--- config.mk ---
export PLATFORM = ihp-sg13g2
export DESIGN_NAME = country_sensor_conditioner
export DESIGN_NICKNAME = d
export VERILOG_FILES = /design/src/rtl/country_sensor_conditioner.sv
export SDC_FILE = /design/constraint.sdc
export NUM_CORES = 1
export LEC_CHECK = 0
export BUFFER_PORTS_ARGS = -buffer_cell sg13g2_buf_2
export CORE_MARGIN = 22
export CORE_UTILIZATION = 35
export DETAILED_ROUTE_END_ITERATION = 7
export HOLD_SLACK_MARGIN = 0.12
export PLACE_DENSITY = 0.54
export SYNTH_ARGS = -nofsm -noshare
export SYNTH_HDL_FRONTEND = slang
export SYNTH_SLANG_ARGS = --single-unit
--- constraint.sdc ---
create_clock -name clock -period 1.65 [get_ports clock]
set_clock_uncertainty 0.2 [all_clocks]
set_input_delay 0.165 -clock clock [delete_from_list [all_inputs] [get_ports clock]]
set_output_delay 0.165 -clock clock [all_outputs]
set_load 0.02 [all_outputs]
--- src/rtl/country_sensor_conditioner.sv ---
// Country-road loop detector conditioner: synchronizes and debounces the raw sensor,
// queues vehicles, and produces the controller's x request with green-limit and highway hold-off.
module country_sensor_conditioner #(
    parameter int DEBOUNCE    = 4,
    parameter int CNT_W       = 4,
    parameter int PASS_CYCLES = 3,
    parameter int MAX_GREEN   = 16,
    parameter int MIN_HWY     = 8
) (
    input  logic             clock,
    input  logic             clear_n,
    input  logic             sensor_raw,
    input  logic [1:0]       cntry,
    output logic             x,
    output logic [CNT_W-1:0] car_count,
    output logic             overflow,
    output logic [2:0]       fsm_state
);

    localparam int DW = $clog2(DEBOUNCE + 1);
    localparam int PW = $clog2(PASS_CYCLES + 1);
    localparam int GW = $clog2(MAX_GREEN + 1);
    localparam int HW = $clog2(MIN_HWY + 1);
    localparam logic [CNT_W-1:0] CNT_MAX    = '1;
    localparam logic [1:0]       LAMP_RED   = 2'd0;
    localparam logic [1:0]       LAMP_GREEN = 2'd2;

    typedef enum logic [2:0] {
        IDLE    = 3'd0,
        REQ     = 3'd1,
        SERVE   = 3'd2,
        RELEASE = 3'd3,
        HOLD    = 3'd4
    } state_t;

    state_t           state_reg;
    logic             s1_reg, s2_reg, filt_reg, filt_prev_reg;
    logic [DW-1:0]    deb_cnt_reg;
    logic [PW-1:0]    pass_tmr_reg;
    logic [GW-1:0]    green_tmr_reg;
    logic [HW-1:0]    hold_tmr_reg;
    logic [CNT_W-1:0] count_reg, count_next;
    logic             overflow_reg;
    logic             arrival, departure, lost;

    // Two-flop synchronizer followed by a stability filter on the synchronized level.
    always_ff @(posedge clock or negedge clear_n) begin
        if (!clear_n) begin
            s1_reg        <= 1'b0;
            s2_reg        <= 1'b0;
            filt_reg      <= 1'b0;
            filt_prev_reg <= 1'b0;
            deb_cnt_reg   <= '0;
        end else begin
            s1_reg        <= sensor_raw;
            s2_reg        <= s1_reg;
            filt_prev_reg <= filt_reg;
            if (s2_reg == filt_reg) begin
                deb_cnt_reg <= '0;
            end else if (deb_cnt_reg == DW'(DEBOUNCE - 1)) begin
                filt_reg    <= s2_reg;
                deb_cnt_reg <= '0;
            end else begin
                deb_cnt_reg <= deb_cnt_reg + 1'b1;
            end
        end
    end

    assign arrival   = filt_reg & ~filt_prev_reg;
    assign departure = (state_reg == SERVE) && (pass_tmr_reg == PW'(PASS_CYCLES - 1));

    // A simultaneous arrival and departure cancel, so no arrival is lost even when full.
    always_comb begin
        count_next = count_reg;
        lost       = 1'b0;
        if (arrival && !departure) begin
            if (count_reg == CNT_MAX) lost = 1'b1;
            else                      count_next = count_reg + 1'b1;
        end else if (departure && !arrival && count_reg != '0) begin
            count_next = count_reg - 1'b1;
        end
    end

    always_ff @(posedge clock or negedge clear_n) begin
        if (!clear_n) begin
            count_reg    <= '0;
            overflow_reg <= 1'b0;
        end else begin
            count_reg <= count_next;
            if (lost) overflow_reg <= 1'b1;
        end
    end

    always_ff @(posedge clock or negedge clear_n) begin
        if (!clear_n) begin
            state_reg     <= IDLE;
            pass_tmr_reg  <= '0;
            green_tmr_reg <= '0;
            hold_tmr_reg  <= '0;
        end else begin
            case (state_reg)
                IDLE: begin
                    if (arrival) state_reg <= REQ;
                end
                REQ: begin
                    if (cntry == LAMP_GREEN) begin
                        state_reg     <= SERVE;
                        pass_tmr_reg  <= '0;
                        green_tmr_reg <= '0;
                    end
                end
                SERVE: begin
                    green_tmr_reg <= green_tmr_reg + 1'b1;
                    pass_tmr_reg  <= departure ? '0 : pass_tmr_reg + 1'b1;
                    if (count_next == '0 || green_tmr_reg == GW'(MAX_GREEN - 1) ||
                        cntry != LAMP_GREEN)
                        state_reg <= RELEASE;
                end
                RELEASE: begin
                    if (cntry == LAMP_RED) begin
                        state_reg    <= HOLD;
                        hold_tmr_reg <= '0;
                    end
                end
                HOLD: begin
                    // count_next so an arrival landing on this edge is not stranded in IDLE
                    if (hold_tmr_reg == HW'(MIN_HWY - 1))
                        state_reg <= (count_next != '0) ? REQ : IDLE;
                    else
                        hold_tmr_reg <= hold_tmr_reg + 1'b1;
                end
                default: state_reg <= IDLE;
            endcase
        end
    end

    assign x         = (state_reg == REQ) || (state_reg == SERVE);
    assign car_count = count_reg;
    assign overflow  = overflow_reg;
    assign fsm_state = state_reg;

endmodule

---- After elaboration in Yosys (flattened, before gate mapping) ----
Index checks and enable logic that the tools add are counted.
storage, ports and cells
  input port bits ......................... 5
  output and inout bits ................... 9
  flip-flop bits (word level) ............. 26
  logic and storage cells ................. 80
operators by class
  add/sub/neg operators ................... 6
  equality and inequality tests ........... 18
  bitwise gates (word level) .............. 3
  multiplexer cells ....................... 22
  reductions and logical operators ........ 20
operator list
  kind                                                  count
  two-way mux 3 bit                                     7
  two-way mux 4 bit                                     5
  case mux 3 bit (5 select lines)                       1
  inequality test 2 bit (second input constant)         6
  case mux 5 bit (2 select lines)                       1
  equality test 3 x 2 -> 1 bit (second input constant)  3
  adder 4 x 1 -> 4 bit (second input constant)          2
  case mux 4 bit (2 select lines)                       1
  nonzero test 4 bit                                    2
  adder 5 x 1 -> 5 bit (second input constant)          1
  equality test 5 x 4 -> 1 bit (second input constant)  1
  two-way mux 5 bit                                     1
  AND reduction 5 bit                                   1
  equality test 2 bit (second input constant)           2
  equality test 4 x 3 -> 1 bit (second input constant)  1
  equality test 4 bit (second input constant)           1
  logical AND 1 bit                                     4
  logical NOT 4 bit                                     1
  two-way mux 2 bit                                     2
  case mux 2 bit (2 select lines)                       1
  AND reduction 2 bit                                   2
  nonzero test 2 bit                                    2
  subtractor 4 x 1 -> 4 bit (second input constant)     1
  adder 3 x 1 -> 3 bit (second input constant)          1
  13 further kinds                                      19

---- Longest topological paths before layout ----
Gate-level depths: netlist of the first run.
  depth in word-level cells ............... 12
  mapped depth ............................ 6
  mapped depth without buffers ............ 5

---- Worst setup path after synthesis of the first run ----
OpenSTA, ideal clock, no wires.
  kind .................................... reg2reg
  from .................................... reg state_reg[1], in the netlist fsm_state[1]
  to ...................................... reg green_tmr_reg[1]
  period minus slack after synthesis ...... 1.295 ns
  stages on the path, launching flop included .. 7
  buffers on the path ..................... 1
  slack ................................... 0.355 ns
  data arrival time ....................... 0.971 ns
  setup time .............................. 0.123 ns
  data required time ...................... 1.327 ns
  cells stage by stage .................... dfrbpq_1 > buf_4 > xnor2_1 > nor2_1 > o21ai_1 > o21ai_1 > o21ai_1
on the way
  cells in the longest elaborated chain, start to end .. 3
  elaborated cells on any way between the ends .. 6
  those cells by class .................... 3 x eq/ne; 1 x mux; 2 x reduce/logical
ends and longest elaborated chain
  element                                                                       line  source
  start, declared                                                               36    state_t state_reg;
  start signal, assigned                                                        128   state_reg <= (count_next != '0) ? REQ : IDLE;
  equality test 3 x 1 -> 1 bit or equality test 3 x 2 -> 1 bit (tied branches)  101   case (state_reg)
  inequality test 2 bit (no source line) or nonzero test 2 bit (tied branches)  --
  AND reduction 2 bit (no source line)                                          --
  end signal, assigned                                                          113   green_tmr_reg <= green_tmr_reg + 1'b1;
  end, declared                                                                 40    logic [GW-1:0] green_tmr_reg;
Parallel ways exist; a longest one is shown, timed or not.
A chain may end at the register's enable or synchronous reset.

---- Worst setup path in the final report of the first run ----
  from .................................... in cntry[0]
  to ...................................... reg hold_tmr_reg[1]
on the way
  cells in the longest elaborated chain, start to end .. 3
ends and longest elaborated chain
  element                                 line  source
  start, declared                         13    input logic [1:0] cntry,
  logical NOT 2 bit                       120   if (cntry == LAMP_RED) begin
  inequality test 2 bit (no source line)  --
  AND reduction 3 bit (no source line)    --
  end signal, assigned                    130   hold_tmr_reg <= hold_tmr_reg + 1'b1;
  end, declared                           41    logic [HW-1:0] hold_tmr_reg;
No other way between the ends.

==> reports/metrics.cfg, run 1 <==
[critical_path]
path_depth = 7
reg2reg_depth = 6
slowest_delay_ns = 0.42
path_buf_inv = 3
cp-startpoint = cntry[0]
reg2reg_slack_ns = 0.17
timing.rr.start = fsm_state[1]
setup.worst_path.end = hold_tmr_reg[1]
cp-start-kind = input pin
arrival_ns = 1.41
crit_type = input pin to flop
r2r_end = hold_tmr_reg[1]
critPathCaptureType = flop
path_delay_family = buffers and inverters
slowest_stage = dlygate4sd3_1
path_cells = dlygate4sd3_1 -> buf_2 -> nor4_1 -> dlygate4sd3_1 -> a21oi_1 -> o21ai_1 -> o21ai_1
path_max_fanout = 4
required_ns = 1.53

[drt]
drtPass1Iterations = 4
wl_metal4_um = 65
metal3WireLength_um = 1746
wl_per_cell_um = 21.76
wirelength_um = 3895
vias = 1081
drtIter0Drc = 52
viasPerCell = 6.039
wl_metal2_um = 2084
final_antenna_net_count = 0
drcViolationCount = 0

[layout]
mostFrequentLayoutCells = 26 x dfrbpq_1, 20 x o21ai_1, 14 x nand2_1, 14 x nor2_1
fin_cells = 179
antennaDiodeCount = 0
largest_reg_flops = 5
area_growth_pct = 18.38
final_common_cell = dfrbpq_1
layout-drive-gt1-share_pct = 12.85
utilization_pct = 43.11
fin_nets = 184
finalInstanceArea_um2 = 2792

[yosys]
yosysUniqueCellTypes = 29
synth_nets = 147
synth_area_um2 = 2359
syn_inst = 142
ys_ff_latch = 26
ys_seq_area_share_pct = 54.00
yosys_warnings = 1
syn_avg_cell_area_um2 = 16.61

[placed_design]
dpl.hpwl_um = 2794
gp_congestion = 0.4732
dpl_worst_slack_ns = 0.2404
numPortBuffers = 13
place_area_um2 = 2497
placed_cells = 159

[clock_tree]
cts.path.max_buffers = 2
clkTransAtPathRegs_ns = 0.05
cts_buffers = 5
clock_latency_ns = 0.20
cts_tree = built
h-tree-depth = 2
root_buffer = buf_4
clock_sinks = 26
postCtsSetupBuffers = 0
ctsResizeCount = 0

[global_route]
grt_pass1_wl_um = 6235
antenna_found_initial = 0
grt_pass1_vias = 1053
grt.total_usage_pct = 3.502
grt_overflow = 0
grt_max_degree = 9

[timing]
finalHoldViolCount = 0
fin_hold_ws_ns = 0.1237
slew_headroom_pct = 84.78
drv_slew = 0
drv_fanout = 0
worstMarginPinSlew_ns = 0.3816
rsz0062_at_grt = false
fin_crit_ns = 1.531
min_period_over_period_pct = 92.81
finalSetupViolCount = 0
fmax_ghz = 0.6530
layout_setup_ws_ns = 0.1186
tns_ns = 0

[floorplanning]
boundaryPins = 14
rows = 21
dieWidth_um = 126.1
die_h_um = 126.1
core_um2 = 6477
initial_core_util_pct = 36.41
n_tap_cell = 0
dieArea_um2 = 15900

[pwr]
design_power_total_mw = 2.247
ir_drop_uv = 5081
power_leakage_nw = 242.9
power_density_nw_per_um2 = 804.8

[status]
status = finished clean

[worst_hold_path]
min_path_type = flop to flop

[job]
drv_cap = 0

==> kinds of logic (layout without fill, tap and decap cells) <==
group,count (synthesis),after routing,synth area share (%)
xor+xnor,6,6,3.692
compound gates,34,34,14.23
mux,1,1,0.7693
flops,26,26,54.00
buf+inv,10,47,2.923
simple gates,65,65,24.39
==> area by class of cell <==
type / count / area [um2]
clock inverter: 2 / 10.89
fill: 405 / 3685
inverter: 7 / 38.10
timing repair buffer: 33 / 381.0
clock buffer: 5 / 72.58
multi-input combinational: 106 / 1016
sequential: 26 / 1274
==> cells in the mapped netlist (all sizes together) <==
master / count / area [um2]
nor4: 3 / 32.66
nor2: 15 / 112.5
nand4: 2 / 21.77
a21oi: 8 / 78.02
o21ai: 20 / 181.4
nand2b: 5 / 45.36
inv: 7 / 38.10
and3: 1 / 12.70
xnor2: 6 / 87.09
a21o: 3 / 39.92
buf: 3 / 30.84
nor2b: 3 / 30.84
or2: 2 / 18.14
nand3: 10 / 90.72
and4: 2 / 29.03
dfrbpq: 26 / 1274
mux2: 1 / 18.14
nor3: 4 / 43.55
and2: 4 / 36.29
a221oi: 1 / 14.52
nand2: 14 / 101.6
a22oi: 2 / 21.70
==> power by group <==
group | total, mW | internal (mW) | switching, mW
logic | 0.700 | 0.324 | 0.376
clock network | 0.256 | 0.116 | 0.140
registers | 1.29 | 1.15 | 0.138
total | 2.25 | 1.59 | 0.654
==> timing repair <==
action                                  in CTS  in global routing
endpoints found under the hold margin       17                  0
endpoints found under the setup margin       0                  0
hold buffers                                13                  0
==> routing by layer <==
metal,share of wire [%],track usage (%),up-vias
Metal4,1.7,0,0
Metal2,54,8.497,473
Metal3,45,5.832,19
Metal1,-,-,589
Metal5,0,0,-
==> worst min-delay path by stage <==
stage,start,endpoint,cells after the start
2_1_floorplan,s1_reg,s2_reg,0
3_3_place_gp,s1_reg,s2_reg,0
3_5_place_dp,s1_reg,s2_reg,0
4_1_cts,deb_cnt_reg[0],deb_cnt_reg[1],2
5_1_grt,green_tmr_reg[2],green_tmr_reg[2],1
6_report,green_tmr_reg[2],green_tmr_reg[2],1
No activity file was read; power rests on OpenSTA's default activity.
==> run 2, diff against run 1 <==
--- a/config.mk
+++ b/config.mk
@@ -6,11 +6,13 @@
 export NUM_CORES = 1
 export LEC_CHECK = 0
 export BUFFER_PORTS_ARGS = -buffer_cell sg13g2_buf_2
+export CORE_ASPECT_RATIO = 1.1
 export CORE_MARGIN = 22
 export CORE_UTILIZATION = 35
 export DETAILED_ROUTE_END_ITERATION = 7
 export HOLD_SLACK_MARGIN = 0.12
 export PLACE_DENSITY = 0.54
+export RECOVER_POWER = 100
 export SYNTH_ARGS = -nofsm -noshare
 export SYNTH_HDL_FRONTEND = slang
 export SYNTH_SLANG_ARGS = --single-unit
==> run 2 against run 1 <==
Total power increased by 0.28%. Register-to-register slack is essentially flat. Utilization is 1.1 points higher. Worst setup slack worse by 0.049 ns. Die area hardly changed. Sequential power hardly changed. Count of clock-buffer cells in the layout unchanged. Routed wire length decreased by 0.98%. Fmax fell by 3.1%. Sequential share of layout area fell by 1.0 points.
==> reports/metrics.cfg, run 2 (synthesis results as in run 1) <==
[critical_path]
cp-start-kind = input pin
slowest_delay_ns = 0.43
crit_type = input pin to flop
timing.rr.start = fsm_state[2]
arrival_ns = 1.46
reg2reg_slack_ns = 0.16
slowest_stage = dlygate4sd3_1
path_delay_family = buffers and inverters
required_ns = 1.53
r2r_end = hold_tmr_reg[2]
path_max_fanout = 4
reg2reg_depth = 6
path_cells = dlygate4sd3_1 -> buf_2 -> nor4_2 -> dlygate4sd3_1 -> a21oi_1 -> o21ai_1 -> o21ai_1
path_buf_inv = 3
critPathCaptureType = flop

[clock_tree]
cts_tree = built
root_buffer = buf_4
cts.path.max_buffers = 2
cts_buffers = 5
clock_latency_ns = 0.19
h-tree-depth = 2
clock_sinks = 26
postCtsSetupBuffers = 0
clkTransAtPathRegs_ns = 0.05

[global_route]
grt.total_usage_pct = 3.676
antenna_found_initial = 0
grt_pass1_wl_um = 6494
grt_pass1_vias = 1139
grt_max_degree = 9
grt_overflow = 0

[drt]
wl_metal2_um = 1889
wl_metal4_um = 53
viasPerCell = 5.973
drtIter0Drc = 49
metal3WireLength_um = 1914
vias = 1099
final_antenna_net_count = 0
drcViolationCount = 0
wl_per_cell_um = 20.96
drtPass1Iterations = 4
wirelength_um = 3857

[floorplanning]
initial_core_util_pct = 36.48
die_h_um = 130.1
boundaryPins = 14
dieWidth_um = 122.3
core_um2 = 6467
n_tap_cell = 0
dieArea_um2 = 15910
rows = 22

[placed_design]
dpl.hpwl_um = 2691
dpl_worst_slack_ns = 0.2861
numPortBuffers = 13
gp_congestion = 0.4973
place_area_um2 = 2497

[layout]
fin_nets = 189
mostFrequentLayoutCells = 25 x dfrbpq_1, 20 x o21ai_1, 18 x dlygate4sd3_1, 16 x buf_1, 15 x nor2_1
largest_reg_flops = 5
area_growth_pct = 21.31
antennaDiodeCount = 0
finalInstanceArea_um2 = 2861
final_common_cell = dfrbpq_1
layout-drive-gt1-share_pct = 7.609

[worst_hold_path]
whs_path_depth = 1
min_path_type = flop to flop
holdPathEnd = fsm_state[1]
hold_start = fsm_state[2]

[timing]
drv_slew = 0
tns_ns = 0
fmax_ghz = 0.6329
rsz0062_at_grt = false
finalSetupViolCount = 0
slew_headroom_pct = 86.14
finalHoldViolCount = 0
min_period_over_period_pct = 95.76
layout_setup_ws_ns = 0.07000
drv_fanout = 0
worstMarginPinSlew_ns = 0.3475
fin_crit_ns = 1.580

[pwr]
power_leakage_nw = 238.7
ir_drop_uv = 4117
power_density_nw_per_um2 = 787.6

[status]
status = finished clean

[job]
drv_cap = 0

-- run 2: layer usage --
layer / GRT usage [%] / part of all wire [%] / vias to the layer above
Metal5: 0 / 0 / -
Metal4: 0 / 1.4 / 0
Metal3: 6.292 / 50 / 14
Metal2: 8.605 / 49 / 486
Metal1: - / - / 599
-- run 2: how the worst max path moves through the flow --
stage | from | endpoint | cells past startpoint
finish | cntry[1] | hold_tmr_reg[2] | 7
global route | cntry[1] | hold_tmr_reg[2] | 7
CTS | cntry[1] | hold_tmr_reg[2] | 7
detailed placement | fsm_state[2] | car_count[2] | 5
global placement | fsm_state[2] | car_count[1] | 5
floorplan | fsm_state[1] | green_tmr_reg[1] | 6
-- run 2: worst reg2reg max path: cells and delay by family (launching register included) --
| family | cells | stage delay, ns |
|---|---|---|
| AOI/OAI and AO/OA | 3 | 0.27 |
| and+or+nand+nor | 2 | 0.25 |
| DFF | 1 | 0.23 |
| buffers and inverters | 1 | 0.43 |
-- run 2: area by class of cell --
class	instances	area, um2
Timing Repair Buffer	38	446.3
Inverter	7	38.10
Fill cell	402	3605
Clock inverter	2	10.89
Sequential cell	26	1276
Clock buffer	5	72.58
Multi-Input combinational cell	106	1018
-- run 2: per-stage QoR --
step / power (mW) / cells / hold WS [ns] / utilization (%)
2_1_floorplan: 1.730 / 142 / -0.01642 / -
3_3_place_gp: 1.901 / 159 / -0.01598 / 38.61
3_5_place_dp: 1.915 / 159 / -0.01578 / 38.61
4_1_cts: 2.287 / 184 / 0.1307 / 44.44
5_1_grt: 2.404 / 184 / 0.1481 / 44.25
6_report: 2.254 / 184 / 0.1261 / 44.25
-- run 2: power by group --
group | switching, mW | total, mW | internal [mW]
registers | 0.134 | 1.29 | 1.16
logic | 0.375 | 0.717 | 0.342
clock network | 0.131 | 0.247 | 0.116
-- run 2: what timing repair did --
| item | 4_1_cts | 5_1_grt |
|---|---|---|
| endpoints found under the setup margin | 0 | 2 |
| hold buffers | 18 | 0 |
| hold endpoints to repair | 17 | 0 |
| gates resized for setup | 0 | 2 |
==> run 3, diff against run 2 <==
--- a/config.mk
+++ b/config.mk
@@ -6,12 +6,14 @@
 export NUM_CORES = 1
 export LEC_CHECK = 0
 export BUFFER_PORTS_ARGS = -buffer_cell sg13g2_buf_2
+export CELL_PAD_IN_SITES_DETAIL_PLACEMENT = 0
+export CELL_PAD_IN_SITES_GLOBAL_PLACEMENT = 2
 export CORE_ASPECT_RATIO = 1.1
 export CORE_MARGIN = 22
 export CORE_UTILIZATION = 35
 export DETAILED_ROUTE_END_ITERATION = 7
 export HOLD_SLACK_MARGIN = 0.12
-export PLACE_DENSITY = 0.54
+export PLACE_DENSITY = 0.74
 export RECOVER_POWER = 100
 export SYNTH_ARGS = -nofsm -noshare
 export SYNTH_HDL_FRONTEND = slang
==> run 3 against run 2 <==
Count of clock-buffer cells in the layout stayed put. Clock power hardly changed. Critical path depth stayed put. First-iteration DRC count is 59% lower. Non-clock buffer count is 1 lower. Sequential power hardly changed. Largest cell class unchanged. Largest power group unchanged. Highest routed layer unchanged.
==> reports/metrics.cfg, run 3 (synthesis results as in run 1) <==
[status]
status = finished clean

[floorplanning]
boundaryPins = 14
n_tap_cell = 0
initial_core_util_pct = 36.48
rows = 22
die_h_um = 130.1
core_um2 = 6467
dieWidth_um = 122.3
dieArea_um2 = 15910

[drt]
metal3WireLength_um = 1939
drcViolationCount = 0
drtIter0Drc = 20
wl_per_cell_um = 21.03
final_antenna_net_count = 0
wl_metal4_um = 23
drtPass1Iterations = 4
vias = 1103
wl_metal2_um = 1886
wirelength_um = 3849
viasPerCell = 6.027

[timing]
rsz0062_at_grt = false
finalHoldViolCount = 0
slew_headroom_pct = 85.74
drv_fanout = 0
tns_ns = 0
min_period_over_period_pct = 94.50
fmax_ghz = 0.6413
finalSetupViolCount = 0
fin_crit_ns = 1.559
worstMarginPinSlew_ns = 0.3576
fin_hold_ws_ns = 0.1204
drv_slew = 0

[layout]
largest_reg_flops = 5
antennaDiodeCount = 0
mostFrequentLayoutCells = 26 x dfrbpq_1, 20 x o21ai_1, 18 x buf_1, 16 x dlygate4sd3_1
utilization_pct = 43.52
fin_nets = 188
final_common_cell = dfrbpq_1
area_growth_pct = 19.31
fin_cells = 183
layout-drive-gt1-share_pct = 5.464

[global_route]
grt_pass1_wl_um = 6228
grt_overflow = 0
grt_util_metal4_pct = 0
antenna_found_initial = 0
grt_max_degree = 9
grt_pass1_vias = 1107
grt.total_usage_pct = 3.430
gr-usage-metal3_pct = 6.176
top_usage_layer = Metal2
use_metal2_pct = 7.652

[clock_tree]
cts.path.max_buffers = 2
cts_tree = built
root_buffer = buf_4
h-tree-depth = 2
cts_buffers = 5
clkTransAtPathRegs_ns = 0.05
clock_latency_ns = 0.19
clock_sinks = 26

[placed_design]
numPortBuffers = 13
dpl.hpwl_um = 2773
gp_congestion = 0.4927
placed_cells = 160

[critical_path]
slowest_stage = dlygate4sd3_1
path_cells = dlygate4sd3_1 -> buf_2 -> nor4_1 -> dlygate4sd3_1 -> a21oi_1 -> o21ai_1 -> o21ai_1
cp-start-kind = input pin
critPathCaptureType = flop
arrival_ns = 1.44
required_ns = 1.53
crit_type = input pin to flop
path_buf_inv = 3
path_max_fanout = 4
slowest_delay_ns = 0.42
path_delay_family = buffers and inverters

[pwr]
design_power_total_mw = 2.219
power_leakage_nw = 237.3
ir_drop_uv = 2638
power_density_nw_per_um2 = 788.7

[job]
drv_cap = 0

[worst_hold_path]
min_path_type = flop to flop

==> run 3: layout make-up <==
type / instances / area, um2
fillers: 423 / 3652
flip-flops and latches: 26 / 1274
multi-input cells: 106 / 999.7
repair buffers: 37 / 419.1
clock buffers: 5 / 72.58
inverters: 7 / 38.10
clock inverters: 2 / 10.89
==> run 3: power by group <==
part,switching (mW),internal [mW]
clock,0.132,0.116
combinational,0.375,0.313
sequential,0.131,1.15
total,0.637,1.58
==> run 3: layer usage <==
layer / up-vias / part of all wire (%)
Metal5: - / 0
Metal4: 0 / 0.60
Metal3: 3 / 50
Metal2: 507 / 49
Metal1: 593 / -
==> run 3: repair_timing <==
action,4_1_cts,5_1_grt
setup buffers,0,0
endpoints found under the hold margin,18,0
gates resized for setup,0,0
hold buffers,16,0
==> run 3: worst paths after layout <==
path | start | end | slack [ns] | cells after the start
min reg2reg | deb_cnt_reg[0] | deb_cnt_reg[1] | 0.12 | 2
max reg2reg | fsm_state[1] | hold_tmr_reg[2] | 0.13 | 6
max in group asynchronous | clear_n | green_tmr_reg[3] | 0.38 | 4
min | deb_cnt_reg[0] | deb_cnt_reg[1] | 0.12 | 2
max | cntry[1] | hold_tmr_reg[2] | 0.09 | 7
min in group asynchronous | clear_n | deb_cnt_reg[2] | 0.45 | 2
==> run 3: through the flow <==
step	instance area, um2	setup slack (ns)
after floorplan	2359	0.3552
after global placement	2506	0.3212
after detailed placement	2506	0.2839
after CTS	2850	0.09162
after global routing	2814	0.004586
final	2814	0.09069
==> run 3: tightest hold or removal path, delay by kind of cell, from the launching register on <==
kind / cells / cell delay, ns
simple gates: 1 / 0.03
flops: 1 / 0.19
xor+xnor: 1 / 0.07
